==> src/rtl/softmax_ctrl_seq.sv <==
// Softmax datapath sequencer: pass 1 (read/exp/accumulate per beat), reciprocal,
// pass 2 (fetch/multiply/store per beat), with start/busy/done and synchronous abort.
module softmax_ctrl_seq #(
  parameter int BEATS    = 8,
  parameter int ADDR_W   = 3,
  parameter int EXP_LAT  = 4,
  parameter int ACC_LAT  = 2,
  parameter int RECI_LAT = 6,
  parameter int MUL_LAT  = 3,
  parameter int CNT_W    = 4
) (
  input  logic              clk,
  input  logic              rst,
  input  logic              i_start,
  input  logic              i_abort,
  output logic              o_busy,
  output logic              o_done,
  output logic [2:0]        o_state,
  output logic              o_ram1_rd_en,
  output logic [ADDR_W-1:0] o_ram1_rd_addr,
  output logic              o_ram2_wr_en,
  output logic [ADDR_W-1:0] o_ram2_wr_addr,
  output logic              o_ram2_rd_en,
  output logic [ADDR_W-1:0] o_ram2_rd_addr,
  output logic              o_acc_clr,
  output logic              o_acc_en,
  output logic              o_reci_start,
  output logic              o_ram3_wr_en,
  output logic [ADDR_W-1:0] o_ram3_wr_addr
);

  typedef enum logic [2:0] {
    S_IDLE  = 3'd0,
    S_READ  = 3'd1,
    S_EXP   = 3'd2,
    S_ACC   = 3'd3,
    S_RECI  = 3'd4,
    S_FETCH = 3'd5,
    S_MUL   = 3'd6,
    S_STORE = 3'd7
  } state_t;

  localparam logic [ADDR_W-1:0] LAST_BEAT = ADDR_W'(BEATS - 1);
  localparam logic [CNT_W-1:0]  EXP_LAST  = CNT_W'(EXP_LAT - 1);
  localparam logic [CNT_W-1:0]  ACC_LAST  = CNT_W'(ACC_LAT - 1);
  localparam logic [CNT_W-1:0]  RECI_LAST = CNT_W'(RECI_LAT - 1);
  localparam logic [CNT_W-1:0]  MUL_LAST  = CNT_W'(MUL_LAT - 1);

  state_t            r_state;
  state_t            w_nextState;
  logic [ADDR_W-1:0] r_beat;
  logic [ADDR_W-1:0] w_nextBeat;
  logic [CNT_W-1:0]  r_latCnt;
  logic              r_done;
  logic              w_lastBeat;

  assign w_lastBeat = (r_beat == LAST_BEAT);

  always_comb begin
    w_nextState = r_state;
    w_nextBeat  = r_beat;
    case (r_state)
      S_IDLE:  if (i_start) w_nextState = S_READ;
      S_READ:  w_nextState = S_EXP;
      S_EXP:   if (r_latCnt == EXP_LAST) w_nextState = S_ACC;
      S_ACC: begin
        if (r_latCnt == ACC_LAST) begin
          if (w_lastBeat) begin
            w_nextState = S_RECI;
            w_nextBeat  = '0;
          end else begin
            w_nextState = S_READ;
            w_nextBeat  = r_beat + 1'b1;
          end
        end
      end
      S_RECI:  if (r_latCnt == RECI_LAST) w_nextState = S_FETCH;
      S_FETCH: w_nextState = S_MUL;
      S_MUL:   if (r_latCnt == MUL_LAST) w_nextState = S_STORE;
      S_STORE: begin
        if (w_lastBeat) begin
          w_nextState = S_IDLE;
          w_nextBeat  = '0;
        end else begin
          w_nextState = S_FETCH;
          w_nextBeat  = r_beat + 1'b1;
        end
      end
      default: begin
        w_nextState = S_IDLE;
        w_nextBeat  = '0;
      end
    endcase
    if (i_abort) begin
      w_nextState = S_IDLE;
      w_nextBeat  = '0;
    end
  end

  // The latency counter restarts on every state change, so each wait state lasts LAT cycles.
  always_ff @(posedge clk or posedge rst) begin
    if (rst) begin
      r_state  <= S_IDLE;
      r_beat   <= '0;
      r_latCnt <= '0;
      r_done   <= 1'b0;
    end else begin
      r_state <= w_nextState;
      r_beat  <= w_nextBeat;
      if ((w_nextState != r_state) || (r_state == S_IDLE))
        r_latCnt <= '0;
      else
        r_latCnt <= r_latCnt + 1'b1;
      r_done <= (r_state == S_STORE) && w_lastBeat && !i_abort;
    end
  end

  always_comb begin
    o_ram1_rd_en = 1'b0;
    o_ram2_wr_en = 1'b0;
    o_ram2_rd_en = 1'b0;
    o_acc_clr    = 1'b0;
    o_acc_en     = 1'b0;
    o_reci_start = 1'b0;
    o_ram3_wr_en = 1'b0;
    case (r_state)
      S_READ: begin
        o_ram1_rd_en = 1'b1;
        o_acc_clr    = (r_beat == '0);
      end
      S_EXP:   o_ram2_wr_en = (r_latCnt == EXP_LAST);
      S_ACC:   o_acc_en     = (r_latCnt == '0);
      S_RECI:  o_reci_start = (r_latCnt == '0);
      S_FETCH: o_ram2_rd_en = 1'b1;
      S_STORE: o_ram3_wr_en = 1'b1;
      default: ;
    endcase
  end

  assign o_busy         = (r_state != S_IDLE);
  assign o_done         = r_done;
  assign o_state        = r_state;
  assign o_ram1_rd_addr = r_beat;
  assign o_ram2_wr_addr = r_beat;
  assign o_ram2_rd_addr = r_beat;
  assign o_ram3_wr_addr = r_beat;

endmodule

==> config.mk <==
export PLATFORM = ihp-sg13g2
export DESIGN_NAME = softmax_ctrl_seq
export DESIGN_NICKNAME = d
export VERILOG_FILES = /design/src/rtl/softmax_ctrl_seq.sv
export SDC_FILE = /design/constraint.sdc
export NUM_CORES = 1
export LEC_CHECK = 0
export ABC_AREA = 0
export BUFFER_PORTS_ARGS = -buffer_cell sg13g2_buf_4
export CAP_MARGIN = 20
export CORE_AREA = 35 35 98 101
export CTS_BUF_LIST = sg13g2_buf_2 sg13g2_buf_4 sg13g2_buf_8
export DETAILED_ROUTE_END_ITERATION = 10
export DIE_AREA = 0 0 133 136
export PLACE_DENSITY = 0.62
export SYNTH_ARGS = -nofsm -noshare
export SYNTH_HDL_FRONTEND = slang
export SYNTH_SLANG_ARGS = --single-unit
==> constraint.sdc <==
create_clock -name clk -period 1.04 [get_ports clk]
set_input_delay 0.156 -clock clk [delete_from_list [all_inputs] [get_ports clk]]
set_output_delay 0.156 -clock clk [all_outputs]
set_load 0.01 [all_outputs]
# Word level (Yosys, flattened, before mapping)

Cells that the tools add are included.

Mux-type cells: 21
Add/subtract/negate cells: 2
Equality and inequality tests: 14
Reductions and logical operators: 10

Operator list:

| cell                                                                   | number |
|---|---|
| 3-bit two-way mux                                                      | 11 |
| 3-bit one-hot mux with 8 select lines                                  | 1 |
| 3-bit equality test (second input constant)                            | 5 |
| 4-bit by 2-bit equality test with 1-bit output (second input constant) | 2 |
| 1-bit two-way mux                                                      | 7 |
| 3-bit by 2-bit equality test with 1-bit output (second input constant) | 2 |
| 3-bit zero test                                                        | 2 |
| 3-bit one-hot mux with 2 select lines                                  | 1 |
| 3-bit nonzero test                                                     | 2 |
| 4-bit by 1-bit adder with 4-bit output (second input constant)         | 1 |
| 4-bit by 1-bit equality test with 1-bit output (second input constant) | 1 |
| 4-bit by 3-bit equality test with 1-bit output (second input constant) | 1 |
| 4-bit zero test                                                        | 1 |
| 4-bit two-way mux                                                      | 1 |
| 3-bit by 1-bit adder with 3-bit output (second input constant)         | 1 |
| 3-bit by 1-bit equality test with 1-bit output (second input constant) | 1 |
| 3-bit != test                                                          | 1 |
| 3-bit != test (second input constant)                                  | 1 |
| 1-bit logical AND                                                      | 2 |
| 2-bit AND reduction                                                    | 1 |
| 1-bit zero test                                                        | 1 |
| 1-bit logical OR                                                       | 1 |

Input port bits: 4
Output and inout port bits: 24
Word-level logic and storage cells: 51
Register bits: 11

# Longest topological paths before layout

Gate-level depths: netlist of run 1.

Depth in word-level cells: 8
Depth in mapped cells: 5

# Least setup slack after synthesis of run 1

OpenSTA, ideal clock, no wires.

Kind: reg-to-reg
From: reg r_latCnt[1]
To: reg r_beat[2], in the netlist o_ram1_rd_addr[2]
Period minus slack after synthesis: 0.889 ns
Stages on the path, launching flop included: 5
Arrival time: 0.767 ns
Slack: 0.151 ns
Cell sequence: dfrbpq_1 -> nor3_2 -> a21oi_2 -> nor3_1 -> mux2_1

Longest elaborated chain between the ends: 3

Ends and longest elaborated chain:

| element                                        | line | RTL |
|---|---|---|
| start, declared                                | 53   | `logic [CNT_W-1:0] r_latCnt;` |
| start signal, assigned                         | 113  | `r_latCnt <= r_latCnt + 1'b1;` |
| 4-bit by 1-bit equality test with 1-bit output | 67   | `if (r_latCnt == ACC_LAST) begin` |
| 3-bit != test (no line)                        | -    |  |
| 2-bit AND reduction (no line)                  | -    |  |
| end signal, assigned                           | 109  | `r_beat <= w_nextBeat;` |
| end, declared                                  | 51   | `logic [ADDR_W-1:0] r_beat;` |

Every way passes these cells.
A chain may end at the register's enable or synchronous reset.

# Worst setup path in the final report of run 1

From: reg r_state[1], in the netlist o_state[1]
To: out o_ram2_wr_en

Longest elaborated chain between the ends: 2

Ends and longest elaborated chain:

| element                                        | line | RTL |
|---|---|---|
| start, declared                                | 49   | `state_t r_state;` |
| start signal, assigned                         | 108  | `r_state <= w_nextState;` |
| 3-bit by 2-bit equality test with 1-bit output | 126  | `case (r_state)` |
| 1-bit two-way mux                              | 126  |  |
| end, declared                                  | 21   | `output logic o_ram2_wr_en,` |

Every way passes these cells.

==> results.py, run 1 <==
metrics = {
    "run_status": {
        "status": "finished, final reports clean",
    },
    "run": {
        "drv_cap": 0,
    },
    "detailed_routing": {
        "via_per_inst": 5.40,
        "routed_wl_um": 3510,
        "antenna_left": 0,
        "drt_iter0_markers": 44,
        "first_pass_iters": 3,
        "num_vias": 680,
        "drc": 0,
        "drt-wirelength-per-cell_um": 27.9,
    },
    "finish": {
        "n_antenna_cell": 0,
        "syn_to_final_growth_pct": 41.3,
        "fin_nets": 131,
        "regArea_um2": 552,
        "drive_above_1_share_pct": 42.9,
        "mostFrequentLayoutCell": "buf_4",
        "stdcell_area_um2": 1790,
        "fin_util_pct": 47.2,
        "fillers": 244,
        "final_cell_mix": "buf_4 (27), buf_1 (14), buf_2 (9)",
        "multi_input_area_um2": 644,
    },
    "clock_tree": {
        "clkTransAtPathRegs_ns": 0.07,
        "cts.htree.levels": 1,
        "cts_root_buf": "buf_2",
        "clock_path_buffers": 2,
        "clk_latency_ns": 0.17,
        "clock-sinks": 11,
        "cts_buffers": 3,
        "tritoncts": "built",
    },
    "global_routing": {
        "grt_antenna_before_repair": 0,
        "grt_overflow": 0,
        "gr-usage-all-layers_pct": 2.58,
        "grt_pass1_wl_um": 5030,
        "grt_max_degree": 9,
        "first_global_vias": 684,
    },
    "worst_hold_path": {
        "hold_path.class": "in2reg",
    },
    "timing": {
        "report.final.hold_viol_count": 0,
        "fin_setup_tns_ns": 0,
        "whs_ns": 0.122,
        "fanout_violations": 0,
        "slew_viol_final": 0,
        "fmax_mhz": 1000,
        "fin_crit_sh_pct": 96.0,
        "finalClockSkew_ns": 0.00269,
        "period_needed_ns": 0.998,
        "tightestPinTransition_ns": 0.173,
        "setup-violations-final": 0,
        "slew_headroom_pct": 93.1,
    },
    "floorplanning": {
        "row_count": 16,
        "dieArea_um2": 18100,
        "pin_count": 28,
        "die_x_um": 133,
        "core_area_um2": 3800,
        "nWellTaps": 0,
        "die_h_um": 136,
        "initial_utilization_pct": 33.4,
    },
    "logic_synthesis": {
        "synth_area_per_cell_um2": 14.6,
        "syn_nets": 91,
        "synthesis.area_um2": 1270,
        "synth_largest_area_cell": "dfrbpq_1",
        "synth_cell_types": 26,
        "ys_seq_elements": 11,
        "syn_inst": 87,
        "yosysSeqAreaShare_pct": 42.4,
        "yosysTopAreaCellShare_pct": 42.4,
        "yosysWarnings": 1,
        "yosys-top-cells-area": "dfrbpq_1 (42%), buf_1 (5.7%), nor2_1 (5.1%), a21oi_1 (5.0%), and2_1 (3.6%)",
    },
    "critical_path": {
        "end_kind": "output port",
        "cp.arrival_ns": 0.84,
        "crit_fanout": 7,
        "required_ns": 0.88,
        "startpoint_type": "flip-flop",
        "path_class": "reg2out",
    },
    "place": {
        "dpl_cell_area_um2": 1650,
        "io_buffers": 27,
        "gp_congestion": 0.496,
        "place.detailed.hpwl_um": 2890,
    },
    "pwr": {
        "powerDensity_nw_per_um2": 470,
        "finalPower_uw": 843,
        "vdd_drop_max_mv": 4.55,
        "leakagePower_nw": 136,
    },
}
metal layers:
metal | global-route usage [%] | routed length, um
Metal5 | 0 | 0
Metal4 | 0 | 27
Metal3 | 4.34 | 1500
Metal2 | 6.19 | 1980
layout make-up:
class	instances	share of cell area [%]
timing repair buffer	47	30.5
clock buffer	3	1.52
multi-input combinational	61	35.9
inverter	3	1.01
sequential	11	30.7
clock inverter	1	0.303
metrics by stage:
stage	setup slack, ns	instances
global route	-0.0259	126
detailed placement	0.0876	113
CTS	0.00294	120
floorplan	0.151	87
finish	0.0415	126
global placement	0.124	113
registers in the layout, indices dropped and copies added (netlist names):
signal / flops
r_latCnt: 4
o_ram1_rd_addr: 3
o_state: 3
o_done: 1
logic make-up after synthesis:
logic type / Yosys count / synth area share (%)
AOI/OAI and AO/OA: 11 / 8.29
xor gates and xnor gates: 4 / 4.57
buffers and inverters: 15 / 8.86
DFF: 11 / 42.4
muxes: 2 / 2.86
and+or+nand+nor: 44 / 33.0
final timing paths:
| kind | from | endpoint | slack [ns] | depth (start not counted) |
|---|---|---|---|---|
| max in group asynchronous | rst | r_latCnt[2] | 0.54 | 3 |
| worst max register to register | r_latCnt[3] | o_ram1_rd_addr[2] | 0.08 | 4 |
| worst min register to register | o_ram1_rd_addr[0] | o_ram1_rd_addr[0] | 0.35 | 2 |
| worst min-delay path | i_abort | o_state[2] | 0.12 | 2 |
| worst max-delay path | o_state[1] | o_ram2_wr_en | 0.04 | 4 |
| min in group asynchronous | rst | o_ram1_rd_addr[0] | 0.31 | 2 |
worst max-delay path: stages, from the launching register on:
cell,delay [ns]
dfrbpq_2,0.25
nor2b_2,0.14
nand2_2,0.07
nor3_2,0.10
buf_4,0.12
report_power, final:
part | switching [mW] | internal (mW) | total (mW)
clock network | 0.0950 | 0.0608 | 0.156
registers | 0.0101 | 0.580 | 0.590
logic | 0.0467 | 0.0501 | 0.0968
total | 0.152 | 0.691 | 0.843
cells in the mapped netlist (all sizes together):
master / instances
or3: 1
xor2: 3
and2: 5
nand3: 4
o21ai: 3
dfrbpq: 11
nand3b: 2
inv: 3
and3: 2
buf: 12
mux2: 2
xnor2: 1
nor4: 1
nand2: 6
nor2: 9
nor3: 6
a21oi: 8
nor2b: 4
nand4: 2
or4: 1
and4: 1
what timing repair did:
action,in CTS,in global routing
hold buffers,0,0
setup endpoints to repair,4,5
pin swaps,1,3
resized for setup,5,12
setup buffers,3,6
endpoints found under the hold margin,0,0
(Power assumes the default switching activity.)
==> inputs of run 2 (changes only) <==
--- a/config.mk
+++ b/config.mk
@@ -13,6 +13,7 @@
 export DETAILED_ROUTE_END_ITERATION = 10
 export DIE_AREA = 0 0 133 136
 export PLACE_DENSITY = 0.62
+export SETUP_SLACK_MARGIN = 0.02
 export SYNTH_ARGS = -nofsm -noshare
 export SYNTH_HDL_FRONTEND = slang
 export SYNTH_SLANG_ARGS = --single-unit
==> constraint.sdc (replaced) <==
create_clock -name clk -period 1.1 [get_ports clk]
set_input_delay 0.165 -clock clk [delete_from_list [all_inputs] [get_ports clk]]
set_output_delay 0.165 -clock clk [all_outputs]
set_load 0.01 [all_outputs]
==> run 2 against run 1 <==
Cell area fell by 1.5%. Final cell count is 1.6% lower. Critical path type unchanged. Core utilization fell by 0.72 points. Flip-flop and latch count unchanged. Largest power group unchanged. Via count is 2.2% lower. Clock power shrank 4%. Sequential power fell by 5.6%.
==> results.py, run 2 (synthesis results as in run 1) <==
metrics = {
    "critical_path": {
        "path_cells": "nor2b_1 > and2_1 > and2_1 > buf_4",
        "cpMostUsedCell": "and2_1",
        "worst-path-buf-inv": 1,
        "r2r_end": "o_ram1_rd_addr[2]",
        "cp_slowest_cell": "dfrbpq_2",
        "rr_worst_depth": 5,
        "required_ns": 0.94,
        "r2r_slack_ns": 0.11,
        "slowest_delay_ns": 0.25,
        "cp_top_family": "simple AND/OR/NAND/NOR gates",
        "cp.arrival_ns": 0.87,
        "crit_fanout": 7,
        "reg2reg_from": "o_state[0]",
        "end_kind": "output port",
        "path_class": "reg2out",
        "startpoint_type": "flip-flop",
    },
    "timing": {
        "setup-violations-final": 0,
        "tightestPinTransition_ns": 0.189,
        "rsz0062_at_grt": "yes",
        "slew_headroom_pct": 92.5,
        "slew_viol_final": 0,
        "fin_setup_tns_ns": 0,
        "fmax_mhz": 971,
        "fin_crit_sh_pct": 93.6,
        "report.final.hold_viol_count": 0,
        "whs_ns": 0.115,
        "fanout_violations": 0,
        "finalClockSkew_ns": 0.0168,
        "period_needed_ns": 1.03,
    },
    "finish": {
        "fin_nets": 129,
        "mostFrequentLayoutCell": "buf_4",
        "drive_above_1_share_pct": 39.5,
        "n_antenna_cell": 0,
        "fin_util_pct": 46.5,
        "syn_to_final_growth_pct": 39.1,
        "largest_reg_flops": 4,
        "largest_register": "r_latCnt",
        "fillers": 245,
        "final_cells": 124,
        "final_cell_mix": "buf_4 (27), buf_1 (13), buf_2 (8), nor2_1 (7), a21oi_1 (7)",
    },
    "clock_tree": {
        "clk_latency_ns": 0.18,
        "cts.htree.levels": 1,
        "cts_root_buf": "buf_2",
        "cts_buffers": 3,
        "clkTransAtPathRegs_ns": 0.08,
        "tritoncts": "built",
        "clock_path_buffers": 2,
        "clock-sinks": 11,
    },
    "pwr": {
        "powerDensity_nw_per_um2": 451,
        "finalPower_uw": 796,
        "switching_share_pct": 18.2,
        "p_comb_share_pct": 11.3,
        "p_clk_share_pct": 18.7,
        "intPower_uw": 651,
        "leakagePower_nw": 137,
        "vdd_drop_max_mv": 2.50,
        "power_frac_seq_pct": 70.0,
        "p_sw_uw": 145,
    },
    "place": {
        "place.detailed.hpwl_um": 2710,
        "io_buffers": 27,
        "gp_congestion": 0.496,
        "placed_cells": 109,
    },
    "floorplanning": {
        "initial_utilization_pct": 33.4,
        "die_h_um": 136,
        "die_x_um": 133,
        "row_count": 16,
        "core_area_um2": 3800,
        "dieArea_um2": 18100,
        "pin_count": 28,
        "nWellTaps": 0,
    },
    "run": {
        "drv_cap": 0,
    },
    "global_routing": {
        "grt_overflow": 0,
        "grt_antenna_before_repair": 0,
        "first_global_vias": 666,
        "grt_max_degree": 9,
        "grt_pass1_wl_um": 4610,
        "gr-usage-all-layers_pct": 2.41,
    },
    "worst_hold_path": {
        "worst_hold_path.num_cells": 2,
        "hold_path.class": "in2reg",
        "hold_end": "o_state[2]",
        "hold_path.startpoint": "i_abort",
    },
    "detailed_routing": {
        "drc": 0,
        "drt_iter0_markers": 12,
        "routed_wl_um": 3360,
        "first_pass_iters": 3,
        "num_vias": 665,
        "drt-wirelength-per-cell_um": 27.1,
        "antenna_left": 0,
        "via_per_inst": 5.36,
    },
    "run_status": {
        "status": "finished, final reports clean",
    },
}
[run 2: power by group through the flow]
stage / registers, mW / logic, mW / clock network, mW
3_3_place_gp: 0.566 / 0.0779 / 0
3_5_place_dp: 0.566 / 0.0786 / 0
4_1_cts: 0.557 / 0.0792 / 0.150
6_report: 0.557 / 0.0901 / 0.149
5_1_grt: 0.557 / 0.0984 / 0.169
2_1_floorplan: 0.563 / 0.0420 / 0
[run 2: metrics by stage]
| stage | setup WS (ns) | instance area, um2 |
|---|---|---|
| 6_report | 0.0699 | 1770 |
| 5_1_grt | 0.0136 | 1770 |
| 4_1_cts | 0.0182 | 1660 |
| 3_5_place_dp | 0.110 | 1620 |
| 3_3_place_gp | 0.159 | 1620 |
| 2_1_floorplan | 0.211 | 1270 |
[run 2: worst max path at each step]
stage | start | endpoint | slack [ns] | depth (start not counted)
final | o_state[0] | o_acc_clr | 0.07 | 4
after global routing | r_latCnt[0] | o_reci_start | 0.01 | 4
after CTS | o_state[0] | o_reci_start | 0.02 | 3
after detailed placement | r_latCnt[1] | o_ram1_rd_addr[2] | 0.11 | 4
after global placement | r_latCnt[1] | o_ram1_rd_addr[2] | 0.16 | 4
after floorplan | r_latCnt[1] | o_ram1_rd_addr[2] | 0.21 | 4
[run 2: what timing repair did]
item	in CTS	in global routing
resized for setup	3	9
setup buffers	0	11
setup endpoints to repair	3	4
hold buffers	0	0
pin swaps	0	4
[run 2: layout make-up]
type                       count  area [um2]  share of cell area (%)
multi-input combinational     61         637                    36.0
sequential                    11         550                    31.1
timing repair buffer          45         532                    30.1
clock buffer                   3        27.2                    1.54
inverter                       3        16.3                   0.924
clock inverter                 1        5.44                   0.308
[run 2: routing by layer]
| layer | vias up | GRT usage (%) | wire length, um | share of wire [%] |
|---|---|---|---|---|
| Metal1 | 372 | - | - | - |
| Metal2 | 293 | 5.50 | 1900 | 57 |
| Metal3 | 0 | 4.28 | 1460 | 43 |
| Metal4 | 0 | 0 | 0 | 0 |
| Metal5 | - | 0 | 0 | 0 |
==> inputs of run 3 (changes only) <==
--- a/config.mk
+++ b/config.mk
@@ -5,14 +5,14 @@
 export SDC_FILE = /design/constraint.sdc
 export NUM_CORES = 1
 export LEC_CHECK = 0
-export ABC_AREA = 0
+export ABC_AREA = 1
 export BUFFER_PORTS_ARGS = -buffer_cell sg13g2_buf_4
 export CAP_MARGIN = 20
 export CORE_AREA = 35 35 98 101
 export CTS_BUF_LIST = sg13g2_buf_2 sg13g2_buf_4 sg13g2_buf_8
 export DETAILED_ROUTE_END_ITERATION = 10
 export DIE_AREA = 0 0 133 136
-export PLACE_DENSITY = 0.62
+export PLACE_DENSITY = 0.64
 export SETUP_SLACK_MARGIN = 0.02
 export SYNTH_ARGS = -nofsm -noshare
 export SYNTH_HDL_FRONTEND = slang
==> run 3 against run 2 <==
Via count rose by 35%. Sequential share of layout area fell by 4.3 points. Die area did not move. Non-clock buffer count rose by 18. Final cell count rose by 29%. Power rose by 16%. Maximum frequency fell by 5.0%. Setup slack got worse by 0.054 ns. First-iteration DRC count rose by 100%. Critical path depth did not move. Largest power group unchanged.
==> results.py, run 3 <==
metrics = {
    "run_status": {
        "status": "finished, final reports clean",
    },
    "logic_synthesis": {
        "synth_common_cells": "nand2_1 (14), dfrbpq_1 (11), nor3_1 (11)",
        "synth_cell_types": 21,
        "synthFlopType": "dfrbpq_1",
        "yosysWarnings": 1,
        "syn_inst": 102,
        "yosysTopAreaCellShare_pct": 40.7,
        "synthesis.area_um2": 1320,
        "yosys-top-cells-area": "dfrbpq_1 (41%), nand2_1 (7.7%), nor3_1 (7.5%), nand3_1 (6.8%), buf_1 (4.9%)",
        "yosysSeqAreaShare_pct": 40.7,
        "synth_area_per_cell_um2": 13.0,
        "syn_nets": 106,
        "synth_largest_area_cell": "dfrbpq_1",
        "post-synth-top-count-cell": "nand2_1",
        "ys_seq_elements": 11,
    },
    "critical_path": {
        "cp_top_family": "simple AND/OR/NAND/NOR gates",
        "startpoint_type": "flip-flop",
        "path_class": "reg2out",
        "required_ns": 0.94,
        "cp_slowest_cell": "dfrbpq_2",
        "cp.arrival_ns": 0.92,
        "end_kind": "output port",
        "crit_fanout": 6,
        "path_cells": "inv_2 > nand4_1 > nor4_2 > buf_4",
        "slowest_delay_ns": 0.23,
        "worst-path-buf-inv": 2,
    },
    "pwr": {
        "leakagePower_nw": 123,
        "vdd_drop_max_mv": 6.39,
        "powerDensity_nw_per_um2": 445,
    },
    "place": {
        "dpl_cell_area_um2": 1730,
        "io_buffers": 27,
        "gp_congestion": 0.552,
        "place.detailed.hpwl_um": 3110,
        "placed_cells": 130,
        "place_ws_ns": 0.00634,
    },
    "timing": {
        "period_needed_ns": 1.08,
        "fanout_violations": 0,
        "slew_headroom_pct": 93.0,
        "fmax_mhz": 922,
        "whs_ns": 0.144,
        "timing.final.ws_setup_ns": 0.0158,
        "finalClockSkew_ns": 0.00510,
        "fin_crit_sh_pct": 98.6,
        "report.final.hold_viol_count": 0,
        "tightestPinTransition_ns": 0.174,
        "slew_viol_final": 0,
        "rsz0062_at_grt": "yes",
        "setup-violations-final": 0,
    },
    "finish": {
        "stdcell_area_um2": 2070,
        "drive_above_1_share_pct": 46.3,
        "fin_util_pct": 54.5,
        "largest_register": "r_latCnt",
        "n_antenna_cell": 0,
        "final_cells": 160,
        "final_cell_mix": "buf_1 (31), buf_4 (27), nand2_1 (13), nand3_1 (10), dfrbpq_2 (9)",
        "fin_nets": 165,
        "largest_reg_flops": 4,
        "syn_to_final_growth_pct": 56.6,
        "mostFrequentLayoutCell": "buf_1",
    },
    "clock_tree": {
        "clk_latency_ns": 0.17,
        "cts_hold_buf": 0,
        "cts_root_buf": "buf_2",
        "clock-sinks": 11,
        "cts_buffers": 3,
        "cts.htree.levels": 1,
        "clock_path_buffers": 2,
        "tritoncts": "built",
        "clkTransAtPathRegs_ns": 0.07,
    },
    "detailed_routing": {
        "via_per_inst": 5.63,
        "first_pass_iters": 4,
        "routed_wl_um": 4180,
        "drc": 0,
        "num_vias": 900,
        "drt_iter0_markers": 24,
        "drt-wirelength-per-cell_um": 26.1,
        "antenna_left": 0,
    },
    "global_routing": {
        "grt_pass1_wl_um": 5620,
        "gr-usage-all-layers_pct": 2.89,
        "first_global_vias": 800,
        "grt_overflow": 0,
        "grt_antenna_before_repair": 0,
        "grt_max_degree": 8,
    },
    "worst_hold_path": {
        "hold_path.class": "in2reg",
    },
    "floorplanning": {
        "nWellTaps": 0,
        "initial_utilization_pct": 34.8,
        "core_area_um2": 3800,
        "die_h_um": 136,
        "dieArea_um2": 18100,
        "row_count": 16,
        "die_x_um": 133,
        "pin_count": 28,
    },
    "run": {
        "drv_cap": 0,
    },
}
[run 3: cell count changes after synthesis, moves of 3 or more]
cell,delta
nand2_2,+4
nand2_1,+9
xor2_1,-3
nand3_1,+6
and2_1,-3
a21oi_1,-3
nor3_1,+6
nor2_2,+4
inv_1,+7
nor2_1,-3
[run 3: path summary, 6_finish.rpt]
path	startpoint	to	slack, ns	cells past startpoint
min reg2reg	o_ram1_rd_addr[0]	o_ram1_rd_addr[0]	0.40	3
min in group asynchronous	rst	o_state[0]	0.32	2
max reg2reg	r_latCnt[0]	r_latCnt[2]	0.02	8
max	r_latCnt[1]	o_reci_start	0.02	4
min	i_abort	o_done	0.14	2
max in group asynchronous	rst	o_ram1_rd_addr[2]	0.60	3
[run 3: kinds of logic (layout without fill, tap and decap cells)]
kind of cell	after synthesis	in the layout	share of synthesized area, %
compound gates	9	9	7.26
xor+xnor	2	2	2.19
buf+inv	21	79	10.1
flops	11	11	40.7
simple gates	59	59	39.7
[run 3: report_power, final]
group	internal [mW]	switching (mW)	total (mW)
clock network	0.0574	0.0879	0.145
registers	0.562	0.0161	0.578
logic	0.0902	0.108	0.198
total	0.710	0.212	0.922
[run 3: routing by layer]
metal	wire [um]	track usage [%]	vias to the layer above
Metal3	2010	5.28	27
Metal2	2060	6.41	423
Metal5	0	0	-
Metal4	117	0	0
Metal1	-	-	450
[run 3: what timing repair did]
item | 4_1_cts | 5_1_grt
pin swaps | 2 | 12
endpoints found under the hold margin | 0 | 0
gates resized for setup | 11 | 18
setup endpoints to repair | 9 | 11
setup buffers | 6 | 21
[run 3: metrics by stage]
step	total power, mW	TNS, ns
3_3_place_gp	0.734	0
4_1_cts	0.888	0
5_1_grt	0.955	-0.301
6_report	0.922	0
2_1_floorplan	0.665	0
3_5_place_dp	0.738	0
[run 3: cell type report]
cell class	instances	area, um2
clock buffer	3	27.2
inverter	12	85.3
fill	220	1730
multi-input combinational	70	724
clock inverter	1	5.44
sequential	11	555
timing repair buffer	63	677
